$ cat config.mk
export PLATFORM = asap7
export DESIGN_NAME = phase_sequencer
export DESIGN_NICKNAME = d
export VERILOG_FILES = /design/src/rtl/phase_sequencer.sv
export SDC_FILE = /design/constraint.sdc
export NUM_CORES = 1
export LEC_CHECK = 0
export ABC_AREA = 1
export ABC_CLOCK_PERIOD_IN_PS = 500
export BUFFER_PORTS_ARGS = -buffer_cell BUFx2_ASAP7_75t_R
export CAP_MARGIN = 20
export CORE_UTILIZATION = 43
export CORNER = BC
export DETAILED_ROUTE_END_ITERATION = 8
export PLACE_DENSITY_LB_ADDON = 0.3
export SYNTH_ARGS = -nofsm -noshare
export SYNTH_HDL_FRONTEND = slang
export SYNTH_SLANG_ARGS = --single-unit
$ cat constraint.sdc
# times in ps, capacitances in fF
create_clock -name clk -period 500 [get_ports clk]
set_input_delay 100 -clock clk [delete_from_list [all_inputs] [get_ports clk]]
set_output_delay 100 -clock clk [all_outputs]
set_load 1 [all_outputs]
$ cat src/rtl/phase_sequencer.sv
// Multi-cycle core control FSM: walks FETCH..WRITEBACK with per-stage stalls, qualifies
// the writeback commit strobes, counts retired instructions and traps stuck stages.
module phase_sequencer #(
    parameter int STALL_TIMEOUT = 16,
    parameter int INSTRET_W     = 32
) (
    input  logic                 clk,
    input  logic                 rst_n,
    input  logic                 run,
    input  logic                 clear_err,
    input  logic                 stall_fetch,
    input  logic                 stall_decode,
    input  logic                 stall_execute,
    input  logic                 stall_memory,
    input  logic                 stall_writeback,
    input  logic                 rd_write_mw,
    input  logic [4:0]           rdsel_mw,
    input  logic                 jump_state_wf,
    output logic                 phase_fetch,
    output logic                 phase_decode,
    output logic                 phase_execute,
    output logic                 phase_memory,
    output logic                 phase_writeback,
    output logic                 rf_we,
    output logic [4:0]           rf_wsel,
    output logic                 pc_load_jump,
    output logic [INSTRET_W-1:0] instret,
    output logic                 busy,
    output logic                 stall_err
);

    localparam int               CNT_W     = $clog2(STALL_TIMEOUT) + 1;
    localparam logic [CNT_W-1:0] CNT_LIMIT = CNT_W'(STALL_TIMEOUT);
    localparam logic [CNT_W-1:0] CNT_MAX   = '1;

    typedef enum logic [2:0] {
        S_IDLE,
        S_FETCH,
        S_DECODE,
        S_EXECUTE,
        S_MEMORY,
        S_WRITEBACK,
        S_ERROR
    } state_t;

    state_t               state_q, state_d;
    logic [CNT_W-1:0]     stall_cnt_q, stall_cnt_d, stall_cnt_inc;
    logic                 stall_err_q, stall_err_d;
    logic [INSTRET_W-1:0] instret_q;
    logic [4:0]           phase_q, phase_d;   // {W, M, E, D, F}
    logic                 stage_stall;
    logic                 commit;

    always_comb begin
        // NOTE: every signal written here gets a default first, so no path can infer a latch.
        state_d       = state_q;
        stall_cnt_d   = '0;
        stall_err_d   = stall_err_q;
        commit        = 1'b0;
        stage_stall   = 1'b0;
        stall_cnt_inc = (stall_cnt_q == CNT_MAX) ? stall_cnt_q : stall_cnt_q + CNT_W'(1);

        case (state_q)
            S_FETCH:     stage_stall = stall_fetch;
            S_DECODE:    stage_stall = stall_decode;
            S_EXECUTE:   stage_stall = stall_execute;
            S_MEMORY:    stage_stall = stall_memory;
            S_WRITEBACK: stage_stall = stall_writeback;
            default:     stage_stall = 1'b0;
        endcase

        case (state_q)
            S_IDLE: begin
                if (run) state_d = S_FETCH;
            end
            S_FETCH, S_DECODE, S_EXECUTE, S_MEMORY, S_WRITEBACK: begin
                if (stage_stall) begin
                    stall_cnt_d = stall_cnt_inc;
                    // A stuck stage aborts the instruction before it can commit.
                    if (stall_cnt_inc >= CNT_LIMIT) begin
                        state_d     = S_ERROR;
                        stall_err_d = 1'b1;
                    end
                end else begin
                    case (state_q)
                        S_FETCH:   state_d = S_DECODE;
                        S_DECODE:  state_d = S_EXECUTE;
                        S_EXECUTE: state_d = S_MEMORY;
                        S_MEMORY:  state_d = S_WRITEBACK;
                        default: begin
                            commit  = rst_n;
                            state_d = run ? S_FETCH : S_IDLE;
                        end
                    endcase
                end
            end
            S_ERROR: begin
                if (clear_err) begin
                    state_d     = S_IDLE;
                    stall_err_d = 1'b0;
                end
            end
            default: state_d = S_IDLE;
        endcase

        phase_d = '0;
        case (state_d)
            S_FETCH:     phase_d[0] = 1'b1;
            S_DECODE:    phase_d[1] = 1'b1;
            S_EXECUTE:   phase_d[2] = 1'b1;
            S_MEMORY:    phase_d[3] = 1'b1;
            S_WRITEBACK: phase_d[4] = 1'b1;
            default:     phase_d    = '0;
        endcase
    end

    always_ff @(posedge clk) begin
        // NOTE: state registers use non-blocking assignment so all flops update together.
        if (!rst_n) begin
            state_q     <= S_IDLE;
            stall_cnt_q <= '0;
            stall_err_q <= 1'b0;
            instret_q   <= '0;
            phase_q     <= '0;
        end else begin
            state_q     <= state_d;
            stall_cnt_q <= stall_cnt_d;
            stall_err_q <= stall_err_d;
            phase_q     <= phase_d;
            if (commit) instret_q <= instret_q + INSTRET_W'(1);
        end
    end

    // Commit strobes are live only in the non-stalled WRITEBACK cycle; x0 is never written.
    assign rf_we        = commit & rd_write_mw & (rdsel_mw != 5'd0);
    assign rf_wsel      = rf_we ? rdsel_mw : 5'd0;
    assign pc_load_jump = commit & jump_state_wf;

    assign phase_fetch     = phase_q[0];
    assign phase_decode    = phase_q[1];
    assign phase_execute   = phase_q[2];
    assign phase_memory    = phase_q[3];
    assign phase_writeback = phase_q[4];
    assign instret         = instret_q;
    assign stall_err       = stall_err_q;
    assign busy            = (state_q != S_IDLE) && (state_q != S_ERROR);

endmodule

==> results of run 1 <==
-- registers in the layout, summed over array words and instances (netlist names) --
| name | cells |
|---|---|
| phase_q | 5 |
| stall_cnt_q | 5 |
| instret | 32 |
| state_q | 3 |
| stall_err | 1 |
-- per-stage QoR --
| stage | setup slack (ps) | hold WS [ps] | instance area, um^2 |
|---|---|---|---|
| 6_report | 108.3 | 41.07 | 51.23 |
| 5_1_grt | 94.92 | 43.16 | 51.23 |
| 4_1_cts | 111.0 | 41.33 | 51.23 |
| 3_5_place_dp | 119.3 | 39.62 | 50.45 |
| 3_3_place_gp | 121.7 | 39.55 | 50.45 |
| 2_1_floorplan | 160.7 | 38.01 | 44.69 |
-- per-layer routing --
| metal | part of all wire (%) | GRT usage, % | up-vias |
|---|---|---|---|
| M6 | 0 | 0 | 0 |
| M5 | 4.2 | 2.128 | 0 |
| M4 | 6.6 | 2.486 | 43 |
| M7 | 0 | 0 | - |
| M1 | - | - | 1310 |
| M3 | 49 | 13.71 | 119 |
| M2 | 40 | 14.45 | 1655 |
-- worst max-delay path: stages, from the launching register on --
cell and delay (ps):
DFFHQNx1 61, NAND2x2 24, NOR2x2 14, NAND2x1 18, NAND3x2 11, NOR2x2 28, NAND2x2 14, INVx4 23
AND3x1 26, BUFx2 14
-- where the power goes --
| group | switching (uW) | internal, uW |
|---|---|---|
| clock | 49.6 | 30.6 |
| sequential | 13.6 | 157 |
| combinational | 93.2 | 55.0 |
| total | 157 | 243 |
-- synth_stat cells, types with 2 or more instances --
| master | n |
|---|---|
| OAI21x1 | 11 |
| NOR2x1 | 48 |
| XOR2x2 | 14 |
| NAND2x1 | 35 |
| AOI211x1 | 4 |
| AND2x2 | 31 |
| NOR2x2 | 5 |
| AOI21x1 | 24 |
| BUFx2 | 6 |
| NAND3x1 | 10 |
| NAND3x2 | 2 |
| INVx1 | 58 |
| AND3x1 | 31 |
| BUFx3 | 2 |
| AO21x1 | 13 |
| NOR3x1 | 4 |
| INVx2 | 2 |
| NAND2x2 | 5 |
| DFFHQNx1 | 46 |
| AND4x1 | 5 |
| OA21x2 | 8 |
-- final cells by class --
| cell class | count | area [um^2] | area share (%) |
|---|---|---|---|
| inverter | 62 | 2.814 | 5.492 |
| clock buffer | 6 | 0.5978 | 1.167 |
| multi-input combinational | 258 | 27.44 | 53.56 |
| tap | 74 | 2.158 | 4.212 |
| clock inverter | 2 | 0.1895 | 0.3699 |
| sequential | 46 | 13.41 | 26.18 |
| timing repair buffer | 63 | 4.622 | 9.021 |
-- worst paths after layout --
| path | startpoint | end | slack (ps) | cells past startpoint |
|---|---|---|---|---|
| setup / recovery | state_q[0] | rf_wsel[3] | 108 | 9 |
| hold / removal | instret[12] | instret[12] | 41 | 1 |
| setup reg to reg | state_q[0] | instret[22] | 208 | 11 |
| hold reg to reg | instret[12] | instret[12] | 41 | 1 |
-- logic make-up (layout without fill, tap and decap cells) --
kind of cell           after synthesis  count (layout)
AND/OR/NAND/NOR                    181             181
XOR/XNOR                            14              14
buffers and inverters               72             133
flip-flops                          46              46
AO/OA/AOI/OAI                       63              63
==> impl_metrics.yaml, run 1 <==
run_status:
  status: "finished clean"
grt:
  grt_pass1_vias: 2963
  grt.overflow.total: 0
  grt_max_degree: 25
  track_usage_pct: 6.731
  grt_pass1_wl_mm: 1.319
setup_path:
  cp_max_fo: 22
  crit_required_ps: 400
  worstSetupPathType: "flop to primary output"
  end_kind: "primary output"
  arrival_ps: 292
  crit_path_start_kind: "flop"
clock_network:
  cts_hold_buf: 0
  cts.sinks: 46
  htreeDepth: 2
  clk_pin_slew_ps: 33
  cts_resized: 0
  clk_latency_ps: 43
  cts-root-buf: "BUFx2"
  cts_tree: "done"
  clockBufferDepth: 2
  numCtsBuffers: 5
  cts_setup_buffers: 0
pwr:
  p_leak_uw: 0.03143
  p_per_area_nw_per_um2: 7801
  power.total_uw: 399.7
  vdd_drop_max_v: 0.002375
final_layout:
  final_cells: 511
  nets: 452
  final_common_cell: "BUFx2"
  drive_above_1_share_pct: 32.95
  synthToLayoutAreaGrowth_pct: 14.65
  antennaDiodeCount: 0
  fill_cells: 579
  final_cell_mix: "BUFx2, INVx1, NOR2x1, DFFHQNx1, NAND2x1"
  fin_util_pct: 50.52
sta:
  relSlewSlack_pct: 77.26
  tns_ps: 0
  skew_ps: 3.648
  finalCritPeriodShare_pct: 78.35
  max_slew.worst_pin.slew_ps: 72.76
  timing.final.setup_violations: 0
  rsz0062_at_grt: "no"
  max_freq_mhz: 2553
  period_minus_slack_ps: 391.7
  hold_viol: 0
  maxSlewViolCount: 0
drt:
  antenna_left: 0
  dr.pass1.iters: 2
  wl_per_cell_um: 1.569
  drt-initial-drc-count: 46
  wl_m2_um: 322
  finalWirelength_um: 802
  m3_wirelength_um: 393
  via_per_inst: 6.119
  vias: 3127
  dr_wl_m4_um: 53
  drc: 0
floorplanning:
  io-pin-count: 62
  rows: 37
  fp.coreArea_um2: 101.4
  die_x_um: 12.19
  dieArea_um2: 148.7
  start_util_pct: 44.06
  dieHeight_um: 12.19
logic_synthesis:
  synth-simple-area-share_pct: 40.55
  ys.flop_type: "DFFHQNx1"
  synth_xor_area_share_pct: 5.024
  yosys.area.top_type: "DFFHQNx1"
  synth_compound_area_share_pct: 15.82
  netlist_area_um2: 44.69
  synthArstFlopShare_pct: 0
  synth_comb_area_leader: "simple AND/OR/NAND/NOR gates"
  synth_warnings: 1
  yosysTopAreaCellShare_pct: 30.02
  synth_area_leaders: "DFFHQNx1, NOR2x1, NAND2x1"
  synth_nets: 392
  synth_cells: 376
  ys_types: 33
  synth.ff_latch_count: 46
  syn_area_per_cell_um2: 0.1189
  ys_seq_area_share_pct: 30.02
  synth_fa_ha_area_share_pct: 0
placement:
  dp_hpwl_um: 629.9
  dpl.cell_count: 503
  place_congestion: 0.5170
  port_buffers: 61
job:
  maxCapViolations: 0
min_path:
  hp-class: "flop to flop"
Power figures use the tool's default switching activity.
==> inputs of run 2 (changes only) <==
- ABC_CLOCK_PERIOD_IN_PS: 500 -> 360
- clock period: 500 -> 360 ps (I/O delays scaled with it)
==> run 2 against run 1 <==
  * Total power is 40% higher
  * Die area is the same
  * Register-to-register slack got worse by 110 ps
  * Clock power increased by 39%
  * Design area grew 0.51%
  * Non-clock buffer count is 3 higher
  * Worst setup slack got worse by 80 ps
  * Utilization rose by 0.26 points
  * Sequential share of layout area shrank 0.13 points
  * Final cell count up 0.59%
  * Critical endpoint is now rf_we
==> impl_metrics.yaml, run 2 (synthesis results as in run 1) <==
floorplanning:
  die_x_um: 12.19
  fp.coreArea_um2: 101.4
  dieHeight_um: 12.19
  dieArea_um2: 148.7
  io-pin-count: 62
  start_util_pct: 44.06
  rows: 37
final_layout:
  nets: 455
  largest_reg_flops: 32
  final_cell_mix: "BUFx2, INVx1, NOR2x1, DFFHQNx1, NAND2x1"
  synthToLayoutAreaGrowth_pct: 15.24
  final_common_cell: "BUFx2"
  drive_above_1_share_pct: 33.41
  antennaDiodeCount: 0
  fill_cells: 577
  final_cells: 514
clock_network:
  clk_pin_slew_ps: 32
  cts-root-buf: "BUFx2"
  cts_setup_buffers: 0
  clk_latency_ps: 41
  cts_tree: "done"
  cts.sinks: 46
  cts_hold_buf: 0
  numCtsBuffers: 5
  cts_resized: 0
  htreeDepth: 2
  clockBufferDepth: 2
pwr:
  swShare_pct: 38.08
  p_leak_uw: 0.03169
  p_switching_uw: 213.2
  power.internal_uw: 346.6
  p_per_area_nw_per_um2: 10870
  p_seq_share_pct: 42.3
  vdd_drop_max_v: 0.003176
  combPwrFrac_pct: 37.8
  p_clk_share_pct: 19.9
min_path:
  min_path_cells: 1
  hold_start: "instret[12]"
  holdPathEnd: "instret[12]"
  hp-class: "flop to flop"
drt:
  dr.pass1.iters: 3
  finalWirelength_um: 821
  wl_per_cell_um: 1.597
  vias: 3166
  via_per_inst: 6.160
  antenna_left: 0
  drt-initial-drc-count: 64
  drc: 0
sta:
  finalCritPeriodShare_pct: 92.07
  max_slew.worst_pin.slew_ps: 79.80
  rsz0062_at_grt: "no"
  hold_viol: 0
  max_freq_mhz: 3017
  maxSlewViolCount: 0
  fin_ws_ps: 28.54
  skew_ps: 4.161
  period_minus_slack_ps: 331.5
  relSlewSlack_pct: 75.06
  tns_ps: 0
  timing.final.setup_violations: 0
placement:
  dpl.cell_count: 506
  place_congestion: 0.5248
  preCtsSetupSlack_ps: 70.74
  port_buffers: 61
  dp_hpwl_um: 645.7
job:
  maxCapViolations: 0
setup_path:
  ff2ff_setup_slack_ps: 98
  r2r_cells: 11
  cp_max_fo: 22
  worstSetupPathType: "flop to primary output"
  rr_startpoint: "state_q[0]"
  end_kind: "primary output"
  crit_path_start_kind: "flop"
  crit_required_ps: 288
  arrival_ps: 259
  reg2reg_to: "instret[22]"
grt:
  grt.overflow.total: 0
  grt_pass1_vias: 3089
  track_usage_pct: 6.895
  grt_pass1_wl_mm: 1.367
  grt_max_degree: 25
run_status:
  status: "finished clean"
==> run 2: changes by cell type in the layout (fill, tap and decap cells not counted) <==
cell	previous run	this run
BUFx3	2	5
INVx6	1	0
INVx3	2	1
BUFx2	66	67
BUFx4f	0	1
==> run 2: final cells by class <==
cell class / instances / area (um^2) / area share [%]
flip-flops and latches: 46 / 13.41 / 26.05
clock buffers: 8 / 0.7873 / 1.529
inverters: 62 / 2.814 / 5.464
multi-input cells: 258 / 27.44 / 53.28
well taps: 74 / 2.158 / 4.190
repair buffers: 66 / 4.884 / 9.485
==> run 2: metrics by stage <==
| step | power, uW | util, % | hold slack (ps) | cell area, um^2 |
|---|---|---|---|---|
| 2_1_floorplan | 427.8 | - | 38.01 | 44.69 |
| 3_3_place_gp | 455.5 | 50.00 | 39.56 | 50.71 |
| 3_5_place_dp | 457.2 | 50.00 | 39.72 | 50.71 |
| 4_1_cts | 563.2 | 50.78 | 40.92 | 51.50 |
| 5_1_grt | 578.5 | 50.78 | 44.11 | 51.50 |
| 6_report | 559.9 | 50.78 | 40.61 | 51.50 |
==> run 2: how the worst max path moves through the flow <==
stage,start,end,slack [ps],depth (start not counted)
after floorplan,stall_writeback,rf_we,77,8
after global placement,stall_writeback,rf_we,73,9
after detailed placement,stall_writeback,rf_we,71,9
after CTS,state_q[0],rf_we,29,9
after global routing,state_q[0],rf_wsel[0],15,9
final,state_q[0],rf_we,29,9
==> run 2: metal layers <==
layer | routed length (um) | vias up | global-route usage (%)
M2 | 334 | 1678 | 15.55
M1 | - | 1316 | -
M5 | 28 | 0 | 1.769
M4 | 57 | 42 | 2.085
M6 | 0 | 0 | 0
M7 | 0 | - | 0
M3 | 400 | 130 | 14.10
==> run 2: power groups by stage <==
stage               Combinational [uW]  Clock (uW)  Sequential [uW]
floorplan                          189           0              239
global placement                   211           0              245
detailed placement                 212           0              245
CTS                                213         113              237
global route                       221         119              238
finish                             211         112              237
==> run 2: worst max-delay path: stages (launching register included) <==
cell and delay (ps):
DFFHQNx1 60, NAND2x2 24, NOR2x2 13, NAND2x1 18
NAND3x2 11, NOR2x2 11, NAND2x2 10, INVx4 23
AND3x1 25, BUFx2 14
==> inputs of run 3 (changes only) <==
- ABC_AREA: 1 -> unset
==> run 3 against run 2 <==
  * Clock-buffer cell count is 1 lower
  * Via count is 23% lower
  * Flip-flop and latch count stayed put
  * Global-route usage is 0.73 points lower
  * Combinational power is 68% lower
  * Maximum frequency is 4.4% higher
  * Register-to-register slack better by 10 ps
  * Worst setup slack better by 14 ps
  * Design area is 19% lower
  * Synthesized cell count is 25% lower
==> impl_metrics.yaml, run 3 <==
logic_synthesis:
  synth_fa_ha_area_share_pct: 0
  yosys.area.top_type: "DFFHQNx1"
  synthArstFlopShare_pct: 0
  synth.ff_latch_count: 46
  ys_seq_area_share_pct: 38.05
  synth_warnings: 1
  synth_comb_area_leader: "simple AND/OR/NAND/NOR gates"
  synth_cells: 281
  synth_commonest_cells: "INVx1, DFFHQNx1, AND3x1, AND2x2, OR3x1"
  ys.flop_type: "DFFHQNx1"
  yosysTopAreaCellShare_pct: 38.05
  synth-simple-area-share_pct: 34.45
  synth_area_leaders: "DFFHQNx1, AND3x1, AND2x2"
  synth_compound_area_share_pct: 9.553
  ys_types: 30
  netlist_area_um2: 35.25
  synth_nets: 297
  synth_xor_area_share_pct: 9.429
  yosysMostFrequentCell: "INVx1"
  syn_area_per_cell_um2: 0.1255
final_layout:
  final_area_um2: 41.63
  final_cell_mix: "BUFx2, INVx1, DFFHQNx1, AND3x1, AND2x2"
  antennaDiodeCount: 0
  largest_reg_flops: 32
  synthToLayoutAreaGrowth_pct: 18.07
  nets: 357
  drive_above_1_share_pct: 36.55
  final_common_cell: "BUFx2"
  final_cells: 408
  fin_util_pct: 51.81
pwr:
  p_switching_uw: 108.8
  swShare_pct: 28.92
  p_seq_share_pct: 55.6
  power.internal_uw: 267.4
  p_clk_share_pct: 26.5
  combPwrFrac_pct: 17.8
  p_leak_uw: 0.02646
  p_per_area_nw_per_um2: 9039
  vdd_drop_max_v: 0.002209
  power.total_uw: 376.3
floorplanning:
  die_x_um: 11.05
  start_util_pct: 43.88
  dieHeight_um: 11.05
  fp.coreArea_um2: 80.35
  rows: 33
  io-pin-count: 62
  dieArea_um2: 122.2
clock_network:
  cts_setup_buffers: 0
  clockBufferDepth: 2
  cts_resized: 0
  htreeDepth: 2
  cts.sinks: 46
  clk_latency_ps: 42
  cts_tree: "done"
  numCtsBuffers: 5
  cts_hold_buf: 0
  cts-root-buf: "BUFx2"
  clk_pin_slew_ps: 31
min_path:
  hold_start: "rst_n"
  min_path_cells: 3
  holdPathEnd: "instret[29]"
  hp-class: "input pin to flop"
placement:
  place_congestion: 0.5279
  place_area_um2: 40.93
  port_buffers: 61
  dp_hpwl_um: 473.3
  dpl.cell_count: 400
setup_path:
  end_kind: "primary output"
  path_delay_family: "simple AND/OR/NAND/NOR gates"
  ff2ff_setup_slack_ps: 108
  rr_startpoint: "state_q[1]"
  crit_required_ps: 288
  r2r_cells: 6
  arrival_ps: 245
  slowest_stage: "DFFHQNx1"
  cp_max_fo: 11
  reg2reg_to: "instret[31]"
  slowest_delay_ps: 61
  worstSetupPathType: "flop to primary output"
  crit_path_start_kind: "flop"
  worstPathCellList: "INVx3 > OR5x1 > INVx1 > AND3x1 > BUFx2"
  worst-path-buf-inv: 3
sta:
  finalCritPeriodShare_pct: 88.19
  max_freq_mhz: 3150
  timing.final.setup_violations: 0
  period_minus_slack_ps: 317.5
  skew_ps: 4.423
  relSlewSlack_pct: 75.65
  rsz0062_at_grt: "no"
  maxSlewViolCount: 0
  max_slew.worst_pin.slew_ps: 77.92
  tns_ps: 0
  hold_viol: 0
drt:
  via_per_inst: 6.012
  finalWirelength_um: 599
  wl_per_cell_um: 1.468
  drt-initial-drc-count: 56
  vias: 2453
  dr.pass1.iters: 2
  drc: 0
  antenna_left: 0
job:
  maxCapViolations: 0
grt:
  grt_pass1_wl_mm: 1.010
  grt_pass1_vias: 2336
  grt.overflow.total: 0
  track_usage_pct: 6.160
  grt_max_degree: 40
run_status:
  status: "finished clean"
run 3: cell types whose count changed after synthesis, moves of 12 or more:
cell / delta
XOR2x2: -14
XNOR2x2: +12
OR3x1: +22
NAND2x1: -22
NOR2x1: -43
AOI21x1: -21
run 3: cell families (layout without fill, tap and decap cells):
| logic type | after synthesis | count (layout) |
|---|---|---|
| and+or+nand+nor | 128 | 128 |
| buffers and inverters | 59 | 120 |
| DFF | 46 | 46 |
| AOI/OAI and AO/OA | 28 | 28 |
| xor gates and xnor gates | 20 | 20 |
run 3: worst max path at each step:
stage / cells after the start / from / to / slack, ps
6_report: 5 / state_q[1] / rf_we / 43
3_3_place_gp: 6 / rst_n / rf_we / 67
2_1_floorplan: 7 / rst_n / instret[31] / 110
5_1_grt: 5 / state_q[1] / rf_we / 32
3_5_place_dp: 6 / rst_n / rf_we / 64
4_1_cts: 5 / state_q[1] / rf_we / 42
run 3: tightest hold or removal path: stages:
cell and delay (ps):
BUFx2 11, INVx1 9, AOI21x1 7
run 3: layout make-up:
| cell class | instances | area (um^2) |
|---|---|---|
| clock inverter | 1 | 0.1021 |
| fill | 461 | 38.72 |
| timing repair buffer | 62 | 4.534 |
| tap | 66 | 1.925 |
| sequential | 46 | 13.41 |
| clock buffer | 7 | 0.5978 |
| multi-input combinational | 176 | 18.84 |
| inverter | 50 | 2.216 |
run 3: power groups by stage:
stage          Combinational [uW]  Clock (uW)  Sequential, uW
2_1_floorplan                61.4           0             212
3_3_place_gp                 67.0           0             217
3_5_place_dp                 67.2           0             217
4_1_cts                      67.3         102             209
5_1_grt                      70.3         107             210
6_report                     67.2        99.9             209
run 3: through the flow:
step                      setup WS [ps]  hold slack [ps]
final                             42.51            44.90
after global routing              31.75            44.52
after CTS                         41.89            43.68
after detailed placement          64.41            49.72
after global placement            66.86            49.15
after floorplan                   110.1            46.56
run 3: metal layers:
metal  vias to the layer above  GRT usage (%)  wire, um
M7                           -              0         0
M6                           0              0         0
M5                           0          1.809        27
M4                          46          2.300        41
M3                         120          11.78       275
M2                        1247          14.26       255
M1                        1040              -         -
